**src/rtl/i2s_rx.sv**
```systemverilog
// i2s_rx: Philips I2S slave receiver. Oversamples BCLK/LRCK/SDATA on clk and
// delivers one left/right pair per frame over valid/ready.
module i2s_rx #(
  parameter int SAMPLE_BITS   = 16,
  parameter int MAX_SLOT_BITS = 32
) (
  input  logic                   clk,
  input  logic                   rst_n,
  input  logic                   i2s_bclk,
  input  logic                   i2s_lrck,
  input  logic                   i2s_data,
  output logic [SAMPLE_BITS-1:0] left_sample,
  output logic [SAMPLE_BITS-1:0] right_sample,
  output logic                   sample_valid,
  input  logic                   sample_ready,
  output logic                   locked,
  output logic                   frame_err,
  output logic                   overrun,
  input  logic                   err_clr
);
  localparam logic [5:0] SB = 6'(SAMPLE_BITS);
  localparam logic [5:0] MX = 6'(MAX_SLOT_BITS);

  typedef enum logic [1:0] {UNLOCKED, LEFT, RIGHT} state_t;

  state_t                 state_q, state_d;
  logic [1:0]             bclk_sync_q, bclk_sync_d, lrck_sync_q, lrck_sync_d, data_sync_q, data_sync_d;
  logic                   bclk_prev_q, bclk_prev_d, lrck_dly_q, lrck_dly_d;
  logic [5:0]             cnt_q, cnt_d, cnt_inc;
  logic [SAMPLE_BITS-1:0] sr_l_q, sr_l_d, sr_r_q, sr_r_d, hold_q, hold_d;
  logic [SAMPLE_BITS-1:0] left_q, left_d, right_q, right_d, ch_sr, word_new, word_fin;
  logic                   valid_q, valid_d, locked_q, locked_d, err_q, err_d, ovr_q, ovr_d;
  logic                   rise, boundary, shift_en, complete, overflow, done, busy;

  always_comb begin
    bclk_sync_d = {bclk_sync_q[0], i2s_bclk};
    lrck_sync_d = {lrck_sync_q[0], i2s_lrck};
    data_sync_d = {data_sync_q[0], i2s_data};
    bclk_prev_d = bclk_sync_q[1];
    rise        = bclk_sync_q[1] && !bclk_prev_q;
    lrck_dly_d  = rise ? lrck_sync_q[1] : lrck_dly_q;
    // The bit on a boundary rise still belongs to the channel held in lrck_dly_q.
    boundary    = rise && (lrck_sync_q[1] != lrck_dly_q);
    cnt_inc     = (cnt_q == 6'h3f) ? cnt_q : cnt_q + 6'd1;
    cnt_d       = !rise ? cnt_q : boundary ? 6'd0 : cnt_inc;
    shift_en    = cnt_q < SB;
    ch_sr       = lrck_dly_q ? sr_r_q : sr_l_q;
    word_new    = {ch_sr[SAMPLE_BITS-2:0], data_sync_q[1]};
    word_fin    = shift_en ? word_new : ch_sr;
    sr_l_d      = (rise && !lrck_dly_q && shift_en) ? word_new : sr_l_q;
    sr_r_d      = (rise && lrck_dly_q && shift_en) ? word_new : sr_r_q;
    complete    = cnt_inc >= SB;
    overflow    = cnt_inc > MX;
    state_d     = state_q;
    err_d       = 1'b0;
    hold_d      = hold_q;
    done        = 1'b0;
    if (rise && state_q != UNLOCKED && overflow) begin
      err_d   = 1'b1;
      state_d = UNLOCKED;
    end else if (boundary) begin
      if (state_q == UNLOCKED) state_d = lrck_sync_q[1] ? UNLOCKED : LEFT;
      else if (!complete) begin
        err_d   = 1'b1;
        state_d = UNLOCKED;
      end else if (state_q == LEFT) begin
        hold_d  = word_fin;
        state_d = RIGHT;
      end else begin
        done    = 1'b1;
        state_d = LEFT;
      end
    end
    busy     = valid_q && !sample_ready;
    valid_d  = done || busy;
    left_d   = (done && !busy) ? hold_q : left_q;
    right_d  = (done && !busy) ? word_fin : right_q;
    ovr_d    = (done && busy) || (ovr_q && !err_clr);
    locked_d = state_d != UNLOCKED;
  end

  always_ff @(posedge clk or negedge rst_n) begin
    if (!rst_n) begin
      state_q     <= UNLOCKED;
      bclk_sync_q <= '0;
      lrck_sync_q <= '0;
      data_sync_q <= '0;
      bclk_prev_q <= 1'b0;
      lrck_dly_q  <= 1'b0;
      cnt_q       <= '0;
      sr_l_q      <= '0;
      sr_r_q      <= '0;
      hold_q      <= '0;
      left_q      <= '0;
      right_q     <= '0;
      valid_q     <= 1'b0;
      locked_q    <= 1'b0;
      err_q       <= 1'b0;
      ovr_q       <= 1'b0;
    end else begin
      state_q     <= state_d;
      bclk_sync_q <= bclk_sync_d;
      lrck_sync_q <= lrck_sync_d;
      data_sync_q <= data_sync_d;
      bclk_prev_q <= bclk_prev_d;
      lrck_dly_q  <= lrck_dly_d;
      cnt_q       <= cnt_d;
      sr_l_q      <= sr_l_d;
      sr_r_q      <= sr_r_d;
      hold_q      <= hold_d;
      left_q      <= left_d;
      right_q     <= right_d;
      valid_q     <= valid_d;
      locked_q    <= locked_d;
      err_q       <= err_d;
      ovr_q       <= ovr_d;
    end
  end

  assign left_sample  = left_q;
  assign right_sample = right_q;
  assign sample_valid = valid_q;
  assign locked       = locked_q;
  assign frame_err    = err_q;
  assign overrun      = ovr_q;
endmodule

```
**config.mk**
```make
export PLATFORM = ihp-sg13g2
export DESIGN_NAME = i2s_rx
export DESIGN_NICKNAME = d
export VERILOG_FILES = /design/src/rtl/i2s_rx.sv
export SDC_FILE = /design/constraint.sdc
export NUM_CORES = 1
export LEC_CHECK = 0
export BUFFER_PORTS_ARGS = -buffer_cell sg13g2_buf_2
export CELL_PAD_IN_SITES_DETAIL_PLACEMENT = 1
export CELL_PAD_IN_SITES_GLOBAL_PLACEMENT = 2
export CORE_MARGIN = 20
export CORE_UTILIZATION = 40
export CTS_CLUSTER_DIAMETER = 80
export DETAILED_ROUTE_END_ITERATION = 8
export GPL_TIMING_DRIVEN = 0
export HOLD_SLACK_MARGIN = 0.06
export PLACE_DENSITY_LB_ADDON = 0.1
export SLEW_MARGIN = 40
export SYNTH_ARGS = -nofsm -noshare
export SYNTH_HDL_FRONTEND = slang
export SYNTH_SLANG_ARGS = --single-unit
```
**constraint.sdc**
```tcl
create_clock -name clk -period 1.2 [get_ports clk]
set_clock_uncertainty 0.1 [all_clocks]
set_input_delay 0.06 -clock clk [delete_from_list [all_inputs] [get_ports clk]]
set_output_delay 0.06 -clock clk [all_outputs]
set_load 0.01 [all_outputs]
```
# After elaboration in Yosys (flattened, before gate mapping)
# Index checks and enable logic that the tools add are counted.
[totals]
regBits = 100
latchBits = 0
ramBits = 0
rom_bits = 0
inputBits = 7
output_inout_bits = 36
memories = 0
[classes]
add_sub_neg = 1
n_mul = 0
div_mod_pow = 0
magnitude_cmp = 3
eq_ne = 3
shifts = 0
muxes = 19
bitwise_logic = 2
n_reduce_logical = 23
[op_table]
columns = ["operator", "n"]
rows = [
  ["2-to-1 mux 16 bit", 2],
  ["logical AND 1 bit", 12],
  ["2-to-1 mux 6 bit", 2],
  ["2-to-1 mux 1 bit", 10],
  ["2-to-1 mux 2 bit", 5],
  ["adder 6 x 1 -> 6 bit, second input constant", 1],
  ["== test 6 bit, second input constant", 1],
  ["greater-or-equal comparator 6 x 5 -> 1 bit, second input constant", 1],
  ["> comparator 6 bit, second input constant", 1],
  ["< comparator 6 x 5 -> 1 bit, second input constant", 1],
  ["logical NOT 1 bit", 5],
  ["AND reduction 5 bit", 1],
  ["nonzero test 2 bit", 2],
  ["== test 2 x 1 -> 1 bit, second input constant", 1],
  ["logical NOT 2 bit", 1],
  ["logical OR 1 bit", 2],
  ["NOT 1 bit", 2],
  ["inequality test 1 bit", 1],
]

# Longest topological paths before layout
# Gate-level depths: netlist of the first run.
[depth]
ltp_word = 9
depth_mapped = 7
depth_no_buf = 4

# Worst setup path after synthesis of the first run
# OpenSTA, ideal clock, no wires.
[synth_timing]
kind = "reg2reg"
startpoint = "reg cnt_q[5]"
endpoint = "reg sr_l_q[2]"
setup_ns = 0.122
t_arrival_ns = 1.011
slack_ns = -0.033
path_stages_with_launch = 7
path_buffers = 3
period_less_slack_ns = 1.233
path_cell_list = "dfrbpq_1 > buf_8 > or2_1 > buf_4 > nor3_2 > buf_8 > mux2_1"
[synth_between]
elab_chain_len = 2
[synth_rtl]
columns = ["element", "line", "rtl"]
rows = [
  ["from (decl)", "29", "logic [5:0] cnt_q, cnt_d, cnt_inc;"],
  ["from (signal assigned)", "107", "cnt_q <= cnt_d;"],
  ["< comparator 6 x 5 -> 1 bit", "46", "shift_en = cnt_q < SB;"],
  ["logical AND 1 bit", "50", "sr_l_d = (rise && !lrck_dly_q && shift_en) ? word_new : sr_l_q;"],
  ["to (signal assigned)", "108", "sr_l_q <= sr_l_d;"],
  ["to (decl)", "30", "logic [SAMPLE_BITS-1:0] sr_l_q, sr_l_d, sr_r_q, sr_r_d, hold_q, hold_d;"],
]
# Every way passes these cells.
# A chain may end at the register's enable or synchronous reset.

# Final worst setup path of the first run
[layout_timing]
startpoint = "reg bclk_prev_q"
endpoint = "reg hold_q[12]"
[layout_between]
elab_chain_len = 6
[layout_rtl]
columns = ["element", "line", "rtl"]
rows = [
  ["from (decl)", "28", "logic bclk_prev_q, bclk_prev_d, lrck_dly_q, lrck_dly_d;"],
  ["from (signal assigned)", "105", "bclk_prev_q <= bclk_prev_d;"],
  ["logical NOT 1 bit (*)", "40", "rise = bclk_sync_q[1] && !bclk_prev_q;"],
  ["logical AND 1 bit (*)", "40", ""],
  ["logical AND 1 bit (2 in a row)", "58", "if (rise && state_q != UNLOCKED && overflow) begin"],
  ["NOT 1 bit (no line)", "--", ""],
  ["AND reduction 5 bit (no line) (*)", "--", ""],
  ["to (signal assigned)", "110", "hold_q <= hold_d;"],
  ["to (decl)", "30", ""],
]
# Mark *: on every way between the ends. The rest lies on a longest branch, timed or not.

==> metrics list, run 1 <==
* Diode insertion count for antenna repair: 0
* CTS tree: done
- DRT iter0 DRCs: 96
* Proportion of layout cells with a drive suffix above 1: between 20% and 30%
- Top post-synthesis cells by area: sg13g2_dfrbpq_1 (63%), sg13g2_mux2_1 (18%), sg13g2_mux4_1 (6.9%), sg13g2_buf_4 (1.1%), sg13g2_a21oi_1 (1.0%)
* Final-report hold violation count: 0
- In this run the horizontal extent of the chip is ~180 µm.
* Max Fclk: between 0.7 and 0.8 GHz
- The total area inside the core boundary comes to between 15000 and 20000 µm².
- Minimum hold slack: between 0.05 and 0.06 ns
- Data arrives at the worst endpoint at ~1.4 ns.
- Combined area of all synthesized cells: 7777 µm²
* Lkg Pwr: between 600 and 700 nW
* Status: finished, violations left
* Height of the chip: between 150 and 200 µm
- Clk Latency, worst-skew pair: just under 0.3 ns
- Pins over their fanout limit: 1
- For this block, the via count after detailed routing is around 2600.
* Number of nets in the synthesized netlist: 287
* Deepest level of the CTS H-tree: 4
* Number of distinct library cells after synthesis: 30
* # clock sinks: 100
- Each instance of the synthesized netlist takes up on average between 20 and 30 µm².
- Maximum clock insertion buffer count: 2
- DRT Pass-1 Iters: 4
- Measured in cells, the most critical reg-to-reg path has a length of 8.
- The floorplan step defined a die boundary enclosing between 30000 and 40000 µm².
- Synthesized instance count: 280
- In this run, CTS created clock tree buffers numbering 17.
- Floorplan row count: 36
- Initial cell density of the core: approximately two fifths
- Overall overflow remaining after global route: 0
- The synthesized design spends more area on one cell type than any other, namely sg13g2_dfrbpq_1.
- Setup repair after global routing could not meet its margin everywhere.
- STA classifies the critical path startpoint as a register.
- The checks that failed: max-fanout violations, negative setup slack.
- The routed design uses about 6700 µm of Metal3 wire.
- The startpoint identified for the worst register-to-register timing path is bclk_prev_q.
* Number of tap instances: 0
- Share of synthesized area occupied by flip-flops and latches: around 63%
- Top cells by count, synth: sg13g2_dfrbpq_1 (100), sg13g2_mux2_1 (77), sg13g2_mux4_1 (14)
- The via count of the first global-routing pass came to a little over 3000.
* Number of routed nets with antenna violations: 0
- By startpoint and endpoint, the worst setup path is classified as reg2reg.
- Mean number of vias per cell: between 6 and 7
* Final layout net count: around 420
- Crit path required time: approximately 1.3 ns
- At the pin with the least slew margin, the transition time is about 0.24 ns.
- Pin count of the biggest net entering global routing: 17
- Least setup slack across all paths after layout: -0.08440 ns
* PwrDens: slightly above 900 nW/µm²
* Half-perimeter wire length of the detailed placement result: ~9500 µm
* Largest driver fanout on the critical path: 8
* Dominant cell by count in the synthesized netlist: sg13g2_dfrbpq_1
- After detailed routing, the average wire length per cell comes to between 30 and 40 µm.
- In this run the critical register-to-register path is captured at hold_q[12].
- In the finished design, the share of the clock period the worst path needs comes to 107.0%.
- The tool flagged a number of max-cap violations equal to 0.
* Final weighted congestion in routability-driven placement: roughly 0.47
* Final number of setup-violating endpoints: 54
* Number of placed I/O pins: 43
- Global-route wire length before repair: between 20000 and 25000 µm
- After detailed routing, the total wire length is about 14000 µm.
- The worst hold path belongs to the class in2async.
* Sum of internal, switching and leakage power: 0.009146 W
- Register bit total from synthesis: 100
- Worst vdd ir: approximately 11 mV
- Buffers placed on the I/O ports in this run total 42.
* Clock period minus worst slack: 1.284 ns
- Fraction of post-synthesis cell area in the top cell type by area: a little over three fifths
* Yosys warnings: 1
- The initial antenna violation count came to 0.
- Clock transition at the registers of the reported paths: around 0.030 ns
- For this run, the leading register cell type out of synthesis is sg13g2_dfrbpq_1.
* Area growth from synthesis to layout: 29.68%
- Startpoint of the worst setup timing path: bclk_prev_q
- # DRC: 0
- After the flow finishes, the layout carries non-filler instances totaling around 420.
- The cell sitting at the root of the clock tree is a sg13g2_buf_8.
- Total count of max-transition violations in the final report: 0
- Including well taps, the total number of placed cells is between 300 and 400.
* Setup slack of the most critical reg-to-reg path: -0.08 ns
* Metal4 wire length: about 100 µm
- Global routing used 5.986% of the available tracks.
- Measured against its own limit, the worst slew margin works out to 90.44%.
- Number of fill cells in the layout: roughly 1100
- Wl on Metal2: 7136 µm
- STA classifies the critical path endpoint as a register.
[how the worst max path moves through the flow]
stage	endpoint	depth (start not counted)
3_3_place_gp	left_sample[10]	1
2_1_floorplan	sr_l_q[2]	6
3_5_place_dp	hold_q[10]	7
5_1_grt	right_sample[9]	8
6_report	hold_q[12]	8
4_1_cts	right_sample[6]	7
[stage by stage]
stage,util [%],TNS [ns],setup WS [ns],cell area (µm²)
final,53.24,-2.806,-0.08440,10080
after global routing,53.24,-6.313,-0.1458,10080
after CTS,52.98,-1.859,-0.06859,10040
after detailed placement,44.21,-35.31,-0.6686,8373
after global placement,43.13,-56.23,-0.4860,8170
after floorplan,-,-0.3636,-0.03253,7789
[report_power, final]
group          total (W)  internal, W  switching (W)
clock            0.00305      0.00202        0.00103
combinational   0.000863     0.000527       0.000336
sequential       0.00523      0.00502       0.000208
total            0.00915      0.00757        0.00157
[per-layer routing]
layer / vias to the layer above / GRT usage [%] / part of all wire, %
Metal5: - / 0 / 0
Metal2: 1229 / 14.17 / 51
Metal4: 0 / 0 / 0.75
Metal3: 24 / 10.19 / 48
Metal1: 1396 / - / -
[worst max-delay path, cell delays in order (launching register included)]
cell and delay [ns]:
sg13g2_dfrbpq_1 0.18, sg13g2_nand2b_1 0.11, sg13g2_buf_8 0.09, sg13g2_buf_1 0.10, sg13g2_a221oi_1 0.15, sg13g2_nand2_2 0.12
sg13g2_buf_8 0.11, sg13g2_buf_16 0.08, sg13g2_mux2_1 0.13
[registers in the layout, indices dropped and copies added, names as in the netlist, 2 cells and up]
register,count
bclk_sync_q,2
cnt_q,6
data_sync_q,2
hold_q,16
left_sample,16
lrck_sync_q,2
right_sample,16
sr_l_q,16
sr_r_q,16
state_q,2
[repair_timing]
action	in CTS	in global routing
resized for setup	63	11
setup buffers	43	3
endpoints found under the setup margin	84	93
pin swaps	12	3
hold endpoints to repair	6	0
hold buffers	7	0
[kinds of logic after synthesis]
group,Yosys count,share of synthesized area [%]
compound gates,23,2.962
xor+xnor,2,0.3733
buf+inv,21,3.080
flops,100,63.00
mux,95,25.85
simple gates,39,4.736
[layout by cell type, fill, tap and decap left out, types with 2 or more instances in the layout]
cell type             synthesis  routed
sg13g2_dfrbpq_2               0       9
sg13g2_a21oi_1                9       7
sg13g2_dlygate4sd3_1          0       7
sg13g2_nand2_2                1       3
sg13g2_mux2_2                 4       4
sg13g2_nand2b_1               6       6
sg13g2_buf_2                  3      50
sg13g2_a21oi_2                0       2
sg13g2_nor3_1                 2       2
sg13g2_buf_8                  3      18
sg13g2_a22oi_1                3       3
sg13g2_or2_1                  2       2
sg13g2_nor2b_1                2       2
sg13g2_inv_1                  6      18
sg13g2_buf_16                 0      23
sg13g2_nand2_1                5       3
sg13g2_mux4_1                14      14
sg13g2_a221oi_1               3       3
sg13g2_and2_1                 2       2
sg13g2_nor2_1                 6       6
sg13g2_buf_4                  6       5
sg13g2_nand3_1                7       7
sg13g2_mux2_1                77      77
sg13g2_o21ai_1                8       8
sg13g2_buf_1                  3      42
sg13g2_dfrbpq_1             100      91
[final cells by class]
class / count / area (µm²) / share of cell area, %
Timing Repair Buffer: 116 / 1413 / 14.02
Clock buffer: 17 / 749.3 / 7.431
Sequential cell: 100 / 4915 / 48.74
Inverter: 6 / 32.66 / 0.3239
Buffer: 12 / 250.4 / 2.483
Clock inverter: 12 / 65.32 / 0.6477
Multi-Input combinational cell: 159 / 2658 / 26.36
Note: power is estimated with default switching activity, not from simulation.
==> run 2, diff against run 1 <==
Settings changed: PLACE_DENSITY_LB_ADDON 0.1 to 0.2.
==> metrics list, run 2 (synthesis results as in run 1) <==
- The worst setup slack after layout is -0.1402 ns (was -0.08440 ns).
* Clk Latency, worst-skew pair: 0.30 ns (was 0.29 ns)
* Startpoint-to-endpoint class of the critical path: reg2reg (unchanged)
- # clock sinks: 100 (unchanged)
- Violated checks: max-fanout violations, negative setup slack (unchanged)
- Deepest level of the CTS H-tree: 4 (unchanged)
- The average wire per cell in the routed design was 32.33 µm (was 32.95 µm).
- The final number of max-transition violations came to 0 (unchanged).
- The remaining number of nets flagged by the antenna check after routing was 0 (unchanged).
- Arrival @ worst endpoint: 1.41 ns (was 1.36 ns)
- # DRC: 0 (unchanged)
- The total instance count after detailed placement came to 351 (was 350).
- Crit path required time: 1.27 ns (was 1.28 ns)
- Maximum clock insertion buffer count: 2 (unchanged)
* Proportion of layout cells with a drive suffix above 1: 29.14% (was 27.96%)
* Number of tap instances: 0 (unchanged)
- Pin count of the biggest net entering global routing: 17 (unchanged)
- Final layout net count: 426 (was 419)
- Clock period minus worst slack: 1.340 ns (was 1.284 ns)
- The via count is 2706 (was 2649).
- Post-place setup slack: -0.6768 ns (was -0.6686 ns)
- The y dimension of the die is 179.4 µm (unchanged).
- Largest driver fanout on the critical path: 3 (was 8)
* PwrDens: 901.3 nW/µm² (was 907.0 nW/µm²)
* Worst vdd ir: 8.139 mV (was 10.83 mV)
- RSZ-0062 raised after global routing: true (unchanged)
- The overall fraction of global-route tracks in use is 6.002% (was 5.986%).
* Status: finished, violations left (unchanged)
- Overall overflow remaining after global route: 0 (unchanged)
- The cell at the root of the clock tree was sg13g2_buf_8 (unchanged).
- The post-route core utilization came to 53.82% (was 53.24%).
* DRT Pass-1 Iters: 4 (unchanged)
- The initial antenna violation count is 0 (unchanged).
- The wire length after detailed routing is 13870 µm (was 13900 µm).
* Final standard cell count with taps included and fillers excluded: 429 (was 422)
- The number of max-cap violations is 0 (unchanged).
* Pins over their fanout limit: 1 (unchanged)
- Width of the die: 179.4 µm (unchanged)
- Startpoint class of the critical path: register (unchanged)
- The final RePlAce weighted congestion came to 0.4686 (was 0.4683).
- Number of placed I/O pins: 43 (unchanged)
* Minimum hold slack: 0.09341 ns (was 0.05686 ns)
* Max Fclk: 0.7462 GHz (was 0.7786 GHz)
* Final instance area: 10200 µm² (was 10080 µm²)
- Initial cell density of the core: 41.05% (unchanged)
- The sort of element at the end of the critical path was a register (unchanged).
- The global-route wire length before repair came to 21410 µm (was 21100 µm).
* Final Cycle Share: 111.7% (was 107.0%)
- Commonest cells after routing, fill and taps aside: sg13g2_dfrbpq_1 (92), sg13g2_mux2_1 (77), sg13g2_buf_2 (54), sg13g2_buf_1 (45), sg13g2_buf_16 (24) (was sg13g2_dfrbpq_1 (91), sg13g2_mux2_1 (77), sg13g2_buf_2 (50), sg13g2_buf_1 (42), sg13g2_buf_16 (23))
* Number of global-route vias before repair: 3078 (was 3026)
- The number of port buffers is 42 (unchanged).
- CTS tree: done (unchanged)
- Final-report hold violation count: 0 (unchanged)
- The cell area after placement came to 8381 µm² (was 8373 µm²).
* Max-slew headroom: 90.14% (was 90.44%)
- Die area: 32200 µm² (unchanged)
- The row count came to 36 (unchanged).
* Number of buffers created by CTS: 17 (unchanged)
- Measured slew at the worst slew-check pin: 0.2473 ns (was 0.2398 ns)
- Clock transition at the registers of the reported paths: 0.03 ns (about the same)
- Lkg Pwr: 605.0 nW (was 609.0 nW)
* Area growth from synthesis to layout: 31.10% (was 29.68%)
* Final number of setup-violating endpoints: 48 (was 54)
- Core area: 18940 µm² (unchanged)
- Half-perimeter wire length of the detailed placement result: 9208 µm (was 9543 µm)
- The average via count per standard cell came to 6.308 (was 6.277).
- The antenna diode count came to 0 (unchanged).
- The class of the tightest hold or removal check is reg2reg (was in2async).
- The DRC marker count from the first detailed-route iteration was 90 (was 96).
* Most common library cell in the layout ignoring fill and taps: sg13g2_dfrbpq_1 (unchanged)
==> run 2: cell count changes in the layout (fill, tap and decap cells not counted), moves of 2 or more <==
cell,change
sg13g2_dlygate4sd3_1,-2
sg13g2_buf_2,+4
sg13g2_buf_8,+2
sg13g2_buf_1,+3
==> run 2: repair_timing <==
item	CTS	global route
pin swaps	10	11
endpoints found under the setup margin	84	87
hold buffers	5	0
resized for setup	59	29
hold endpoints to repair	5	0
setup buffers	34	17
==> run 2: per-stage QoR <==
| step | TNS (ns) | power, W |
|---|---|---|
| after floorplan | -0.3636 | 0.005777 |
| after global placement | -53.48 | 0.005996 |
| after detailed placement | -33.86 | 0.006036 |
| after CTS | -2.286 | 0.009181 |
| after global routing | -7.275 | 0.009484 |
| final | -3.963 | 0.009188 |
==> run 2: critical path, stage by stage, from the launching register on <==
cell	delay, ns
sg13g2_dfrbpq_2	0.19
sg13g2_nand4_1	0.19
sg13g2_buf_1	0.12
sg13g2_buf_1	0.08
sg13g2_buf_1	0.07
sg13g2_buf_1	0.07
sg13g2_buf_1	0.07
sg13g2_buf_2	0.08
sg13g2_buf_1	0.07
sg13g2_o21ai_1	0.11
sg13g2_a22oi_1	0.09
==> run 2: area by class of cell <==
type,count,area (µm²)
Buffer,11,243.1
Clock buffer,17,749.3
Clock inverter,12,65.32
Fill cell,1076,8747
Inverter,6,32.66
Multi-Input combinational cell,159,2667
Sequential cell,100,4913
Timing Repair Buffer,124,1524
==> run 2: where the power goes <==
group	switching (W)	internal, W
clock network	0.00101	0.00202
logic	0.000346	0.000572
registers	0.000215	0.00502
==> run 2: path summary, 6_finish.rpt <==
check                               start              end  slack (ns)  cells after the start
hold / removal             data_sync_q[0]   data_sync_q[1]        0.09                      0
hold reg to reg            data_sync_q[0]   data_sync_q[1]        0.09                      0
setup / recovery                 cnt_q[3]         cnt_q[3]       -0.14                     10
max in group asynchronous           rst_n  left_sample[10]        0.26                      5
min in group asynchronous           rst_n        sr_r_q[7]        0.16                      3
setup reg to reg                 cnt_q[3]         cnt_q[3]       -0.14                     10
==> run 2: per-layer routing <==
| metal | vias to the layer above | track usage [%] | wire [µm] |
|---|---|---|---|
| Metal3 | 7 | 10.13 | 6546 |
| Metal2 | 1283 | 14.31 | 7274 |
| Metal5 | - | 0 | 0 |
| Metal4 | 0 | 0 | 50 |
| Metal1 | 1416 | - | - |
==> run 3, diff against run 2 <==
Settings changed: CORE_ASPECT_RATIO set to 1.1, REMOVE_ABC_BUFFERS set to 1.
==> metrics list, run 3 (synthesis results as in run 1) <==
- The CTS clock-pin slew for the worst setup and hold paths is 0.03 ns (about the same).
- Core area: 18530 µm² (was 18940 µm²)
- The number of max-cap violations was 0 (unchanged).
* Family of cells with the greatest summed delay on the critical path: buffers and inverters (unchanged)
* Clk Latency, worst-skew pair: 0.29 ns (was 0.30 ns)
* CP dominant cell by count: sg13g2_buf_16 (was sg13g2_buf_1)
- The source of the worst register-to-register timing path was lrck_dly_q (was cnt_q[3]).
* Routed vias: 2648 (was 2706)
- The worst slack at placement came to -1.254 ns (was -0.6768 ns).
* PwrDens: 926.1 nW/µm² (was 901.3 nW/µm²)
* Total routing resource utilization after global routing: 5.883% (was 6.002%)
- Die area: 32210 µm² (was 32200 µm²)
* Setup slack of the most critical reg-to-reg path: -0.17 ns (was -0.14 ns)
- Hold path startpoint: data_sync_q[0] (unchanged)
* Register-to-Register Path Depth: 9 (was 10)
- Commonest cells after routing, fill and taps aside: sg13g2_dfrbpq_1 (94), sg13g2_mux2_1 (77), sg13g2_buf_2 (52), sg13g2_buf_1 (35), sg13g2_buf_16 (21) (was sg13g2_dfrbpq_1 (92), sg13g2_mux2_1 (77), sg13g2_buf_2 (54), sg13g2_buf_1 (45), sg13g2_buf_16 (24)).
- The DRC marker count from the first detailed-route iteration came to 114 (was 90).
* Violated checks: max-fanout violations, negative setup slack (unchanged)
- The antenna diode count is 0 (unchanged).
- Maximum clock insertion buffer count: 2 (unchanged)
- Cell Int Power: 0.007586 W (was 0.007619 W)
- RSZ-0062 raised after global routing: true (unchanged).
* Proportion of layout cells with a drive suffix above 1: 27.01% (was 29.14%)
- Deepest level of the CTS H-tree: 4 (unchanged)
- The shortest period the worst path allows was 1.370 ns (was 1.340 ns).
- DRT Pass-1 Iters: 5 (was 4)
- Wirelength per Cell: 32.95 µm (was 32.33 µm)
* Status: finished, violations left (unchanged)
- Final Cycle Share: 114.2% (was 111.7%)
- The type of the worst setup path is reg2reg (unchanged).
* Largest driver fanout on the critical path: 8 (was 3)
* Pin count of the biggest net entering global routing: 17 (unchanged)
- Final layout net count: 408 (was 426)
- Hold Path Stages: 0 (unchanged)
- The net switching power was 0.001533 W (was 0.001569 W).
- The kind of start point of the critical path was a register (unchanged).
* Floorplan row count: 37 (was 36)
* Pins over their fanout limit: 1 (unchanged)
* Metal3 WL: 5694 µm (was 6546 µm)
- Crit Reg-Reg Endpoint: right_sample[3] (was cnt_q[3])
- The static leakage power was 595.4 nW (was 605.0 nW).
- The class of the tightest hold or removal check is reg2reg (unchanged).
- Largest stage delay on the critical path: 0.19 ns (about the same)
- The cell area after placement is 8234 µm² (was 8381 µm²).
* # DRC: 0 (unchanged)
- The wire length on Metal4 is 54 µm (was 50 µm).
- Number of buffers created by CTS: 17 (unchanged)
- The TritonCTS clock tree is done (unchanged).
* # clock sinks: 100 (unchanged)
- Overall overflow remaining after global route: 0 (unchanged)
* Crit path required time: 1.28 ns (was 1.27 ns)
- The width of the die is 172.9 µm (was 179.4 µm).
* Half-perimeter wire length of the detailed placement result: 9303 µm (was 9208 µm)
- Post-Route WL: 13540 µm (was 13870 µm)
- Final-report hold violation count: 0 (unchanged)
* Number of tap instances: 0 (unchanged)
* Port-buffer cells: 42 (unchanged)
* Number of logic stages on the critical path including buffering: 9 (was 10)
- The initial core utilization came to 41.97% (was 41.05%).
- The commonest non-fill, non-tap cell in the layout is sg13g2_dfrbpq_1 (unchanged).
- The part of the total power dissipated in sequential elements was 57.6% (was 57.0%).
- Crit-path cells: buf_8 -> buf_16 -> xnor2_1 -> nor4_2 -> nand3_1 -> buf_8 -> buf_16 -> buf_16 -> mux2_1 (was nand4_1 -> buf_1 -> buf_1 -> buf_1 -> buf_1 -> buf_1 -> buf_2 -> buf_1 -> o21ai_1 -> a22oi_1).
- The cell at the root of the clock tree was sg13g2_buf_8 (unchanged).
* Kind of end point of the critical path: register (unchanged)
* Height of the chip: 186.2 µm (was 179.4 µm)
- Combinational share of power: 9.3% (was 10.0%)
* Capture point of the worst path: right_sample[3] (was cnt_q[3])
- The proportion of power drawn by the clock network came to 33.1% (was 33.0%).
* Least setup slack across all paths after layout: -0.1704 ns (was -0.1402 ns)
- The top layer used by detailed routing is Metal5 (was Metal4).
* Number of placed I/O pins: 43 (unchanged)
* Wl on Metal2: 7775 µm (was 7274 µm)
* Total count of max-transition violations in the final report: 0 (unchanged)
- Final instance area: 9847 µm² (was 10200 µm²)
- The arrival time at the worst endpoint was 1.45 ns (was 1.41 ns).
* Startpoint of the worst setup timing path: lrck_dly_q (was cnt_q[3])
* Max-slew headroom: 87.33% (was 90.14%)
- The slowest cell on the critical path is sg13g2_dfrbpq_2 (unchanged).
- The remaining number of nets flagged by the antenna check after routing is 0 (unchanged).
* Measured slew at the worst slew-check pin: 0.3176 ns (was 0.2473 ns)
- Max Fclk: 0.7297 GHz (was 0.7462 GHz)
- The maximum ir drop on the vdd rail was 7.608 mV (was 8.139 mV).
- The final number of setup-violating endpoints came to 74 (was 48).
- Global-route wire length before repair: 20940 µm (was 21410 µm)
- The post-route core utilization is 53.14% (was 53.82%).
* Final weighted congestion in routability-driven placement: 0.4908 (was 0.4686)
- The average via count per standard cell is 6.443 (was 6.308).
- Number of global-route vias before repair: 2921 (was 3078)
- Switching Share: 16.81% (was 17.07%)
- The area growth from synthesis to layout was 26.62% (was 31.10%).
- Number of antenna violations at the first check in global routing: 0 (unchanged)
- The number of buffer and inverter stages on the critical path is 5 (was 7).
-- run 3: area by class of cell --
type	count	area, µm²
Clock inverter	12	65.32
Inverter	6	32.66
Fill cell	1061	8682
Sequential cell	100	4910
Clock buffer	17	749.3
Multi-Input combinational cell	159	2654
Timing Repair Buffer	117	1435
-- run 3: worst min-delay path by stage --
stage | endpoint | slack, ns
global placement | data_sync_q[0] | 0.05
finish | data_sync_q[1] | 0.09
detailed placement | data_sync_q[0] | 0.05
global route | data_sync_q[1] | 0.09
CTS | data_sync_q[1] | 0.09
floorplan | bclk_sync_q[0] | -0.008
-- run 3: per-layer routing --
metal,up-vias,global-route usage [%]
Metal1,1375,-
Metal2,1253,15.51
Metal3,16,8.924
Metal4,4,0
Metal5,-,0
-- run 3: per-stage QoR --
step | std cells | power (W) | hold WS [ns] | setup TNS, ns
after floorplan | 265 | 0.005762 | -0.007770 | -73.45
after global placement | 307 | 0.005976 | 0.05125 | -167.56
after detailed placement | 346 | 0.006004 | 0.05158 | -78.77
after CTS | 409 | 0.009140 | 0.09310 | -8.853
after global routing | 411 | 0.009420 | 0.09439 | -11.78
final | 411 | 0.009119 | 0.09246 | -6.789
-- run 3: what timing repair did --
item,in CTS,in global routing
hold buffers,6,0
setup endpoints to repair,92,106
setup buffers,32,9
hold endpoints to repair,7,0
gates resized for setup,57,23
pin swaps,16,9
-- run 3: power by group through the flow --
stage,Combinational [W],Sequential (W),Clock (W)
2_1_floorplan,0.000529,0.00523,0
5_1_grt,0.000913,0.00529,0.00322
3_5_place_dp,0.000720,0.00528,0
3_3_place_gp,0.000660,0.00532,0
6_report,0.000851,0.00525,0.00302
4_1_cts,0.000822,0.00525,0.00307
